--- src/rtl/uart_tx_arbiter.sv ---
// uart_tx_arbiter: round-robin, packet-locking arbiter sharing one uart_tx byte
//   transmitter among NUM_REQ byte requesters. Accept in T, tx_en in T+1; one
//   byte in flight, no buffering; requesters hold their byte until req_ready.
// Ports:
//   sys_clk/sys_rst            clock, synchronous active-high reset
//   req_valid/req_data/req_last per-requester byte offer (byte i at [8i+7:8i])
//   req_ready                  one-hot single-cycle accept pulse
//   tx_en/tx_data/tx_busy      start pulse, held byte and busy from uart_tx
//   grant_id/locked            last accepted requester, packet lock owned by it
//   start_err                  one-cycle pulse when tx_busy never rose after tx_en
module uart_tx_arbiter #(
    parameter int NUM_REQ       = 4,
    parameter int START_TIMEOUT = 4,
    localparam int IDW          = $clog2(NUM_REQ)
) (
    input  logic                 sys_clk,
    input  logic                 sys_rst,
    input  logic [NUM_REQ-1:0]   req_valid,
    input  logic [8*NUM_REQ-1:0] req_data,
    input  logic [NUM_REQ-1:0]   req_last,
    output logic [NUM_REQ-1:0]   req_ready,
    output logic                 tx_en,
    output logic [7:0]           tx_data,
    input  logic                 tx_busy,
    output logic [IDW-1:0]       grant_id,
    output logic                 locked,
    output logic                 start_err
);

    localparam int CNT_W = $clog2(START_TIMEOUT + 1);
    localparam logic [CNT_W-1:0] TO_LAST = CNT_W'(START_TIMEOUT - 1);

    typedef enum logic [1:0] {
        IDLE,
        SEND,
        WAIT_START,
        WAIT_DONE
    } state_t;

    state_t           state, state_nxt;
    // Round-robin pointer is kept apart from grant_id because the two reset
    // to different values: the pointer starts at NUM_REQ-1 so requester 0
    // is scanned first, while grant_id reports 0 out of reset.
    logic [IDW-1:0]   ptr;
    logic [IDW-1:0]   win_idx;
    logic [IDW-1:0]   scan_sel;
    logic             win_found;
    logic             accept;
    logic             timeout;
    logic [CNT_W-1:0] cnt;

    // Winner selection: the lock owner alone when locked, otherwise the
    // first valid requester after the pointer, wrapping modulo NUM_REQ.
    always_comb begin
        win_found = 1'b0;
        win_idx   = '0;
        scan_sel  = '0;
        if (locked) begin
            win_found = req_valid[grant_id];
            win_idx   = grant_id;
        end else begin
            for (int k = 1; k <= NUM_REQ; k++) begin
                scan_sel = IDW'((int'(ptr) + k) % NUM_REQ);
                if (!win_found && req_valid[scan_sel]) begin
                    win_found = 1'b1;
                    win_idx   = scan_sel;
                end
            end
        end
    end

    // Reset gating keeps requesters from seeing an accept that the state
    // registers are about to discard.
    assign accept  = (state == IDLE) && !tx_busy && win_found && !sys_rst;
    assign timeout = (state == WAIT_START) && !tx_busy && (cnt == TO_LAST);

    always_comb begin
        state_nxt = state;
        req_ready = '0;
        tx_en     = 1'b0;
        case (state)
            IDLE: begin
                if (accept) begin
                    state_nxt = SEND;
                    req_ready = NUM_REQ'(1) << win_idx;
                end
            end
            SEND: begin
                tx_en     = !sys_rst;
                state_nxt = WAIT_START;
            end
            WAIT_START: begin
                if (tx_busy) begin
                    state_nxt = WAIT_DONE;
                end else if (timeout) begin
                    state_nxt = IDLE;
                end
            end
            WAIT_DONE: begin
                if (!tx_busy) begin
                    state_nxt = IDLE;
                end
            end
            default: state_nxt = IDLE;
        endcase
    end

    always_ff @(posedge sys_clk) begin
        if (sys_rst) begin
            state     <= IDLE;
            cnt       <= '0;
            tx_data   <= 8'h00;
            grant_id  <= '0;
            locked    <= 1'b0;
            ptr       <= IDW'(NUM_REQ - 1);
            start_err <= 1'b0;
        end else begin
            state     <= state_nxt;
            start_err <= timeout;
            if (accept) begin
                tx_data  <= req_data[8*win_idx +: 8];
                grant_id <= win_idx;
                ptr      <= win_idx;
                locked   <= ~req_last[win_idx];
            end
            if (state == SEND) begin
                cnt <= '0;
            end else if ((state == WAIT_START) && !tx_busy) begin
                cnt <= cnt + CNT_W'(1);
            end
            // A transmitter that never starts would otherwise pin the lock
            // on its owner forever; drop it but keep the pointer.
            if (timeout) begin
                locked <= 1'b0;
            end
        end
    end

endmodule

--- config.mk ---
export PLATFORM = ihp-sg13g2
export DESIGN_NAME = uart_tx_arbiter
export DESIGN_NICKNAME = d
export VERILOG_FILES = /design/src/rtl/uart_tx_arbiter.sv
export SDC_FILE = /design/constraint.sdc
export NUM_CORES = 1
export LEC_CHECK = 0
export ABC_AREA = 1
export ABC_CLOCK_PERIOD_IN_PS = 1330
export BUFFER_PORTS_ARGS = -buffer_cell sg13g2_buf_1
export CORE_MARGIN = 20
export CORE_UTILIZATION = 46
export DETAILED_ROUTE_END_ITERATION = 8
export PLACE_DENSITY = 0.82
export SLEW_MARGIN = 10
export SYNTH_ARGS = -nofsm -noshare
export SYNTH_HDL_FRONTEND = slang
export SYNTH_SLANG_ARGS = --single-unit
export TNS_END_PERCENT = 20
--- constraint.sdc ---
create_clock -name sys_clk -period 1.33 [get_ports sys_clk]
set_clock_uncertainty 0.15 [all_clocks]
set_input_delay 0.0665 -clock sys_clk [delete_from_list [all_inputs] [get_ports sys_clk]]
set_output_delay 0.0665 -clock sys_clk [all_outputs]
set_load 0.05 [all_outputs]
==> metrics.csv, run 1 <==
stage,metric,value,unit
run_status,status,"finished, violations left",
run_status,violations,negative setup slack,
die,coreArea,0.00545,mm2
sta,slew_headroom,90.9,%
synthesis,synth_cells,225,
worst_setup_path,crit_type,reg -> reg,
worst_setup_path,rr_worst_depth,16,
cells_and_area,fin_util,75.7,%
clock_tree,h-tree-depth,2,
sta,rsz0062_at_grt,yes,
synthesis,syn_area,0.00266,mm2
sta,hold_viol,0,
grt,grt_pass1_vias,1852,
sta,drv_fanout,0,
clock_tree,clk_path_buf_depth,2,
drt,drcViolationCount,0,
pwr,powerDensity,720,mW/mm2
sta,setup_tns,-6.04,ns
worst_setup_path,crit_arrival,1.66,ns
die,die_y,116,um
clock_tree,insertion_delay,0.19,ns
worst_setup_path,endpoint_kind,flip-flop,
synthesis,yosysSeqAreaShare,35.0,%
drt,routedWlPerCell,21.6,um
worst_setup_path,required,1.25,ns
cells_and_area,layout_commonest_cell,buf_1,
sta,slew_violations,0,
min_path,hold_path_class,in -> reg,
pwr,p_leak,113,nW
die,die_w,116,um
grt,grt_pass1_wl,12.4,mm
grt,grt_max_degree,9,
clock_tree,cts.sinks,19,
die,row_count,19,
die,initial_utilization,48.8,%
worst_setup_path,crit_path_start_kind,flip-flop,
sta,fin_crit,1.74,ns
min_path,min_from,sys_rst,
placed_design,gp_congestion,0.523,
synthesis,synth.distinct_cells,26,
worst_setup_path,critPathMaxFanout,8,
drt,wl_metal2,4.47,mm
drt,drtAntennaViolNets,0,
die,die-area,0.0135,mm2
drt,metal3_length,2.57,mm
min_path,min_path_cells,3,
cells_and_area,syn2layout_area_growth,55.0,%
flow_run,cap_violations,0,
grt,grtUsageTotal,8.19,%
pwr,ir_worst_vdd,12.0,mV
clock_tree,cts_inserted_buffers,5,
synthesis,synth-main-ff-cell,dfrbpq_1,
drt,wl,8.04,mm
synthesis,avgSynthCellArea,11.8,um2
die,ioPinCount,60,
min_path,hold_end,grant_id[1],
drt,drt_iter0_markers,158,
sta,worst_slack,-0.415,ns
cells_and_area,final_cell_mix,"buf_1, nand2_1, nand2_2, a21oi_1, inv_1",
drt,viasPerCell,5.56,
drt,first_pass_iters,4,
clock_tree,cts_tree,built,
placed_design,pre_cts_slack,-0.240,ns
sta,max_freq,0.573,GHz
synthesis,ys_ff_latch,19,
sta,setup_viol,18,
cells_and_area,nets,415,
worst_setup_path,r2r_slack,-0.41,ns
synthesis,synth-warning-count,1,
drt,vias,2073,
placed_design,io_buffers,59,
cells_and_area,diodes,0,
sta,worst_pin_slew,0.227,ns
grt,grt_overflow,0,
pwr,power.total,2.97,mW
drt,dr_wl_metal4,968,um
worst_setup_path,reg2reg_from,ptr[0],
worst_setup_path,reg2reg_to,tx_data[7],
clock_tree,clkTransAtPathRegs,0.04,ns
sta,min_period_over_period,131,%
placed_design,hpwlAfterDp,5.53,mm
grt,antenna_found_initial,0,
die,taps,0,
cells_and_area,drive_above_1_share,20.1,%
clock_tree,cts_root_buffer,buf_4,
drt,highest_layer,Metal5,
report_power, final:
| part | internal (mW) | switching [mW] |
|---|---|---|
| Sequential | 0.921 | 0.0558 |
| Clock | 0.157 | 0.139 |
| Combinational | 0.698 | 0.999 |
metrics by stage:
stage	std cells	hold WS [ns]	area, um2
after floorplan	243	0.0455	2810
after CTS	371	0.000220	4070
final	373	0.0100	4120
after detailed placement	336	0.132	3580
after global placement	336	0.123	3580
after global routing	373	0.00412	4120
worst max-delay path by stage:
stage / slack [ns] / end / start / depth (start not counted)
after floorplan: -0.11 / tx_data[0] / ptr[0] / 13
after global placement: -0.20 / tx_data[1] / ptr[0] / 13
after detailed placement: -0.24 / tx_data[3] / ptr[0] / 13
after CTS: -0.32 / req_ready[0] / ptr[0] / 15
after global routing: -0.52 / req_ready[0] / ptr[0] / 15
final: -0.41 / tx_data[7] / ptr[0] / 16
synthesized netlist by cell type, types with 2 or more instances:
master	count	area [um2]
dfrbpq_1	19	931
nor2_1	24	174
buf_1	2	14.5
nand2_2	10	109
nor2b_1	9	81.6
o21ai_1	11	99.8
nor3_1	7	63.5
inv_2	2	14.5
a21oi_1	24	218
nand3_1	12	109
inv_1	22	120
nor2_2	7	76.2
nand2_1	63	457
sequential cells by signal (all words and copies together), names as in the netlist:
signal,count
cnt,3
tx_data,8
grant_id,2
ptr,2
state,2
start_err,1
locked,1
repair_timing:
action	in CTS	in global routing
hold buffers	13	0
endpoints found under the setup margin	18	18
pin swaps	16	9
setup buffers	15	2
endpoints found under the hold margin	6	0
resized for setup	18	12
layer usage:
layer	track usage [%]	vias up
Metal5	0	-
Metal4	0.350	3
Metal3	9.22	155
Metal2	25.5	910
Metal1	-	1005
final cells by class:
class	instances	area (um2)
clock buffers	7	87.1
multi-input cells	177	1610
flip-flops and latches	19	938
fillers	253	1320
inverters	24	147
clock inverters	1	5.44
repair buffers	126	1200
tie cells	19	138
cell families (layout without fill, tap and decap cells):
logic type / count (synthesis) / count (layout) / synth area share [%]
simple gates: 137 / 137 / 42.5
compound gates: 38 / 38 / 13.5
buf+inv: 28 / 158 / 7.64
flops: 19 / 19 / 35.0
xor+xnor: 2 / 2 / 1.09
other cells: 1 / 19 / 0.273
worst max-delay path, cell delays in order (launching register included):
cell and delay, ns:
dfrbpq_2 0.25, buf_8 0.10, nand2_2 0.05, nand2_2 0.06, nand2_2 0.07, nand2_2 0.06, inv_2 0.03, nand2_2 0.03
nand3_1 0.10, nand2_2 0.06, nand2_2 0.10, buf_1 0.10, nor2_2 0.16, nand2_1 0.12, nand3_1 0.09, nor2b_1 0.04
nor2_1 0.04
(Power assumes the default switching activity.)
==> run 2, diff against run 1 <==
--- a/config.mk
+++ b/config.mk
@@ -8,7 +8,7 @@
 export ABC_AREA = 1
 export ABC_CLOCK_PERIOD_IN_PS = 1330
 export BUFFER_PORTS_ARGS = -buffer_cell sg13g2_buf_1
-export CORE_MARGIN = 20
+export CORE_MARGIN = 22
 export CORE_UTILIZATION = 46
 export DETAILED_ROUTE_END_ITERATION = 8
 export PLACE_DENSITY = 0.82
==> metrics.csv, run 2 (synthesized netlist as in run 1, its figures left out) <==
stage,metric,value,unit,change
pwr,powerDensity,723,mW/mm2,+0.37%
drt,viasPerCell,5.21,,-6.3%
min_path,min_from,req_data[15],,
placed_design,place_area,0.00355,mm2,-0.71%
min_path,hold_path_class,in -> reg,,
worst_setup_path,reg2reg_to,tx_data[3],,
min_path,min_path_cells,5,,+2
run_status,status,"finished, violations left",,
die,die_w,120,um,+3.4%
clock_tree,clkTransAtPathRegs,0.04,ns,about the same
sta,hold_viol,0,,unchanged
sta,slew_violations,0,,unchanged
sta,rsz0062_at_grt,yes,,
sta,min_period_over_period,127,%,-4.6 points
worst_setup_path,crit_arrival,1.47,ns,-0.19 ns
drt,drcViolationCount,0,,unchanged
drt,routedWlPerCell,21.4,um,-0.80%
die,die-area,0.0144,mm2,+7.0%
die,row_count,19,,unchanged
grt,grtUsageTotal,7.55,%,-0.64 points
sta,slew_headroom,90.6,%,-0.32 points
die,coreArea,0.00545,mm2,unchanged
worst_setup_path,r2r_slack,-0.33,ns,+0.08 ns
pwr,pwr-share-clk,9.9,%,about the same
placed_design,io_buffers,59,,unchanged
placed_design,gp_congestion,0.523,,about the same
pwr,pwr-share-seq,33.3,%,+0.4 points
cells_and_area,top_regs,"tx_data: 8 flops, cnt: 3 flops",,
drt,drt_iter0_markers,108,,-32%
die,die_y,120,um,+3.4%
flow_run,cap_violations,0,,unchanged
cells_and_area,syn2layout_area_growth,51.9,%,
worst_setup_path,critPathMaxFanout,6,,-2
die,ioPinCount,60,,unchanged
drt,wl,7.79,mm,-3.2%
sta,drv_fanout,0,,unchanged
clock_tree,cts_tree,built,,
drt,drtAntennaViolNets,0,,unchanged
min_path,hold_end,tx_data[7],,
clock_tree,cts_inserted_buffers,5,,unchanged
grt,grt_overflow,0,,unchanged
cells_and_area,design_area,0.00404,mm2,-2.0%
cells_and_area,drive_above_1_share,21.7,%,+1.6 points
sta,worst_pin_slew,0.235,ns,+0.00804 ns
drt,first_pass_iters,4,,unchanged
clock_tree,insertion_delay,0.19,ns,about the same
cells_and_area,fin_util,74.2,%,-1.5 points
cells_and_area,multi_input_area,0.00163,mm2,+1.5%
sta,worst_slack,-0.354,ns,+0.0606 ns
pwr,power.internal,1.76,mW,-0.72%
cells_and_area,regArea,938,um2,unchanged
clock_tree,cts_root_buffer,buf_4,,
sta,fin_crit,1.68,ns,-0.0606 ns
worst_setup_path,required,1.11,ns,-0.14 ns
sta,setup_viol,18,,unchanged
run_status,violations,negative setup slack,,
clock_tree,cts.sinks,19,,unchanged
cells_and_area,nets,406,,-2.2%
grt,grt_max_degree,9,,unchanged
placed_design,hpwlAfterDp,5.58,mm,+1.1%
worst_setup_path,rr_worst_depth,14,,-2
pwr,ir_worst_vdd,16.3,mV,+36%
pwr,combPwrFrac,56.7,%,-0.4 points
grt,antenna_found_initial,0,,unchanged
worst_setup_path,reg2reg_from,ptr[0],,
pwr,swShare,39.6,%,-0.58 points
drt,vias,1896,,-8.5%
cells_and_area,layout_commonest_cell,buf_1,,
sta,max_freq,0.594,GHz,+3.6%
cells_and_area,final_cell_mix,"buf_1, nand2_1, nand2_2, inv_1, tiehi",,
worst_setup_path,crit_path_start_kind,flip-flop,,
worst_setup_path,endpoint_kind,output pin,,
pwr,p_leak,113,nW,-0.16%
cells_and_area,largest_register,tx_data,,
clock_tree,clk_path_buf_depth,2,,unchanged
grt,grt_pass1_wl,11.9,mm,-3.9%
worst_setup_path,crit_type,reg -> out,,
grt,grt_pass1_vias,1863,,+0.59%
cells_and_area,largest_reg_flops,8,,unchanged
cells_and_area,fill_cells,271,,+7.1%
die,taps,0,,unchanged
die,initial_utilization,48.8,%,unchanged
pwr,p_sw,1.16,mW,-3.1%
clock_tree,h-tree-depth,2,,unchanged
cells_and_area,diodes,0,,unchanged
## run 2: cell count changes in the layout (fill, tap and decap cells not counted), moves of 2 or more
| cell | delta |
|---|---|
| nor2_2 | +2 |
| nor2_1 | -2 |
| a21oi_2 | +5 |
| buf_1 | -7 |
| a21oi_1 | -5 |
| inv_4 | -2 |
| dlygate4sd3_1 | -2 |
## run 2: how the worst max path moves through the flow
| stage | from | end | slack, ns | cells past startpoint |
|---|---|---|---|---|
| 2_1_floorplan | ptr[0] | tx_data[0] | -0.11 | 13 |
| 3_5_place_dp | ptr[0] | locked | -0.27 | 16 |
| 6_report | ptr[0] | req_ready[2] | -0.35 | 11 |
| 5_1_grt | ptr[0] | req_ready[2] | -0.46 | 11 |
| 3_3_place_gp | ptr[0] | tx_data[1] | -0.22 | 13 |
| 4_1_cts | ptr[0] | req_ready[2] | -0.29 | 12 |
## run 2: stage by stage
step | hold WS, ns | setup TNS (ns) | worst slack [ns] | total power, mW | cells
finish | 0.00485 | -5.08 | -0.354 | 2.92 | 364
global route | 0.00525 | -6.86 | -0.458 | 3.10 | 364
CTS | 0.00378 | -3.95 | -0.287 | 2.82 | 362
detailed placement | 0.125 | -3.58 | -0.267 | 2.36 | 333
global placement | 0.122 | -3.13 | -0.217 | 2.33 | 333
floorplan | 0.0455 | -1.03 | -0.114 | 1.86 | 243
## run 2: what timing repair did
action,4_1_cts,5_1_grt
gates resized for setup,19,15
pin swaps,9,7
hold buffers,11,0
setup buffers,10,2
endpoints found under the hold margin,4,0
endpoints found under the setup margin,18,18
## run 2: final cells by class
class	count	share of cell area, %
clock buffers	7	2.16
clock inverters	1	0.135
inverters	24	3.41
multi-input cells	177	40.4
flip-flops and latches	19	23.2
tie cells	19	3.41
repair buffers	117	27.3
## run 2: per-layer routing
metal | global-route usage [%] | part of all wire, % | wire, um
Metal5 | 0 | 0.039 | 3
Metal2 | 22.2 | 57 | 4410
Metal3 | 9.04 | 33 | 2600
Metal4 | 0.839 | 9.8 | 766
## run 2: power groups by stage
stage                     sequential (mW)  combinational, mW  clock, mW
final                               0.974               1.66      0.290
after global routing                0.982               1.80      0.325
after CTS                           0.974               1.54      0.299
after detailed placement            0.984               1.38          0
after global placement              0.980               1.35          0
after floorplan                      1.09              0.773          0
## run 2: worst max-delay path, cell delays in order (launching register included)
cell	delay (ns)
dfrbpq_2	0.22
buf_2	0.09
xnor2_1	0.16
buf_1	0.14
nand3_1	0.10
nor2_2	0.08
nor2_2	0.04
a21oi_2	0.10
buf_2	0.11
nand2_2	0.06
nor2_2	0.08
buf_8	0.10
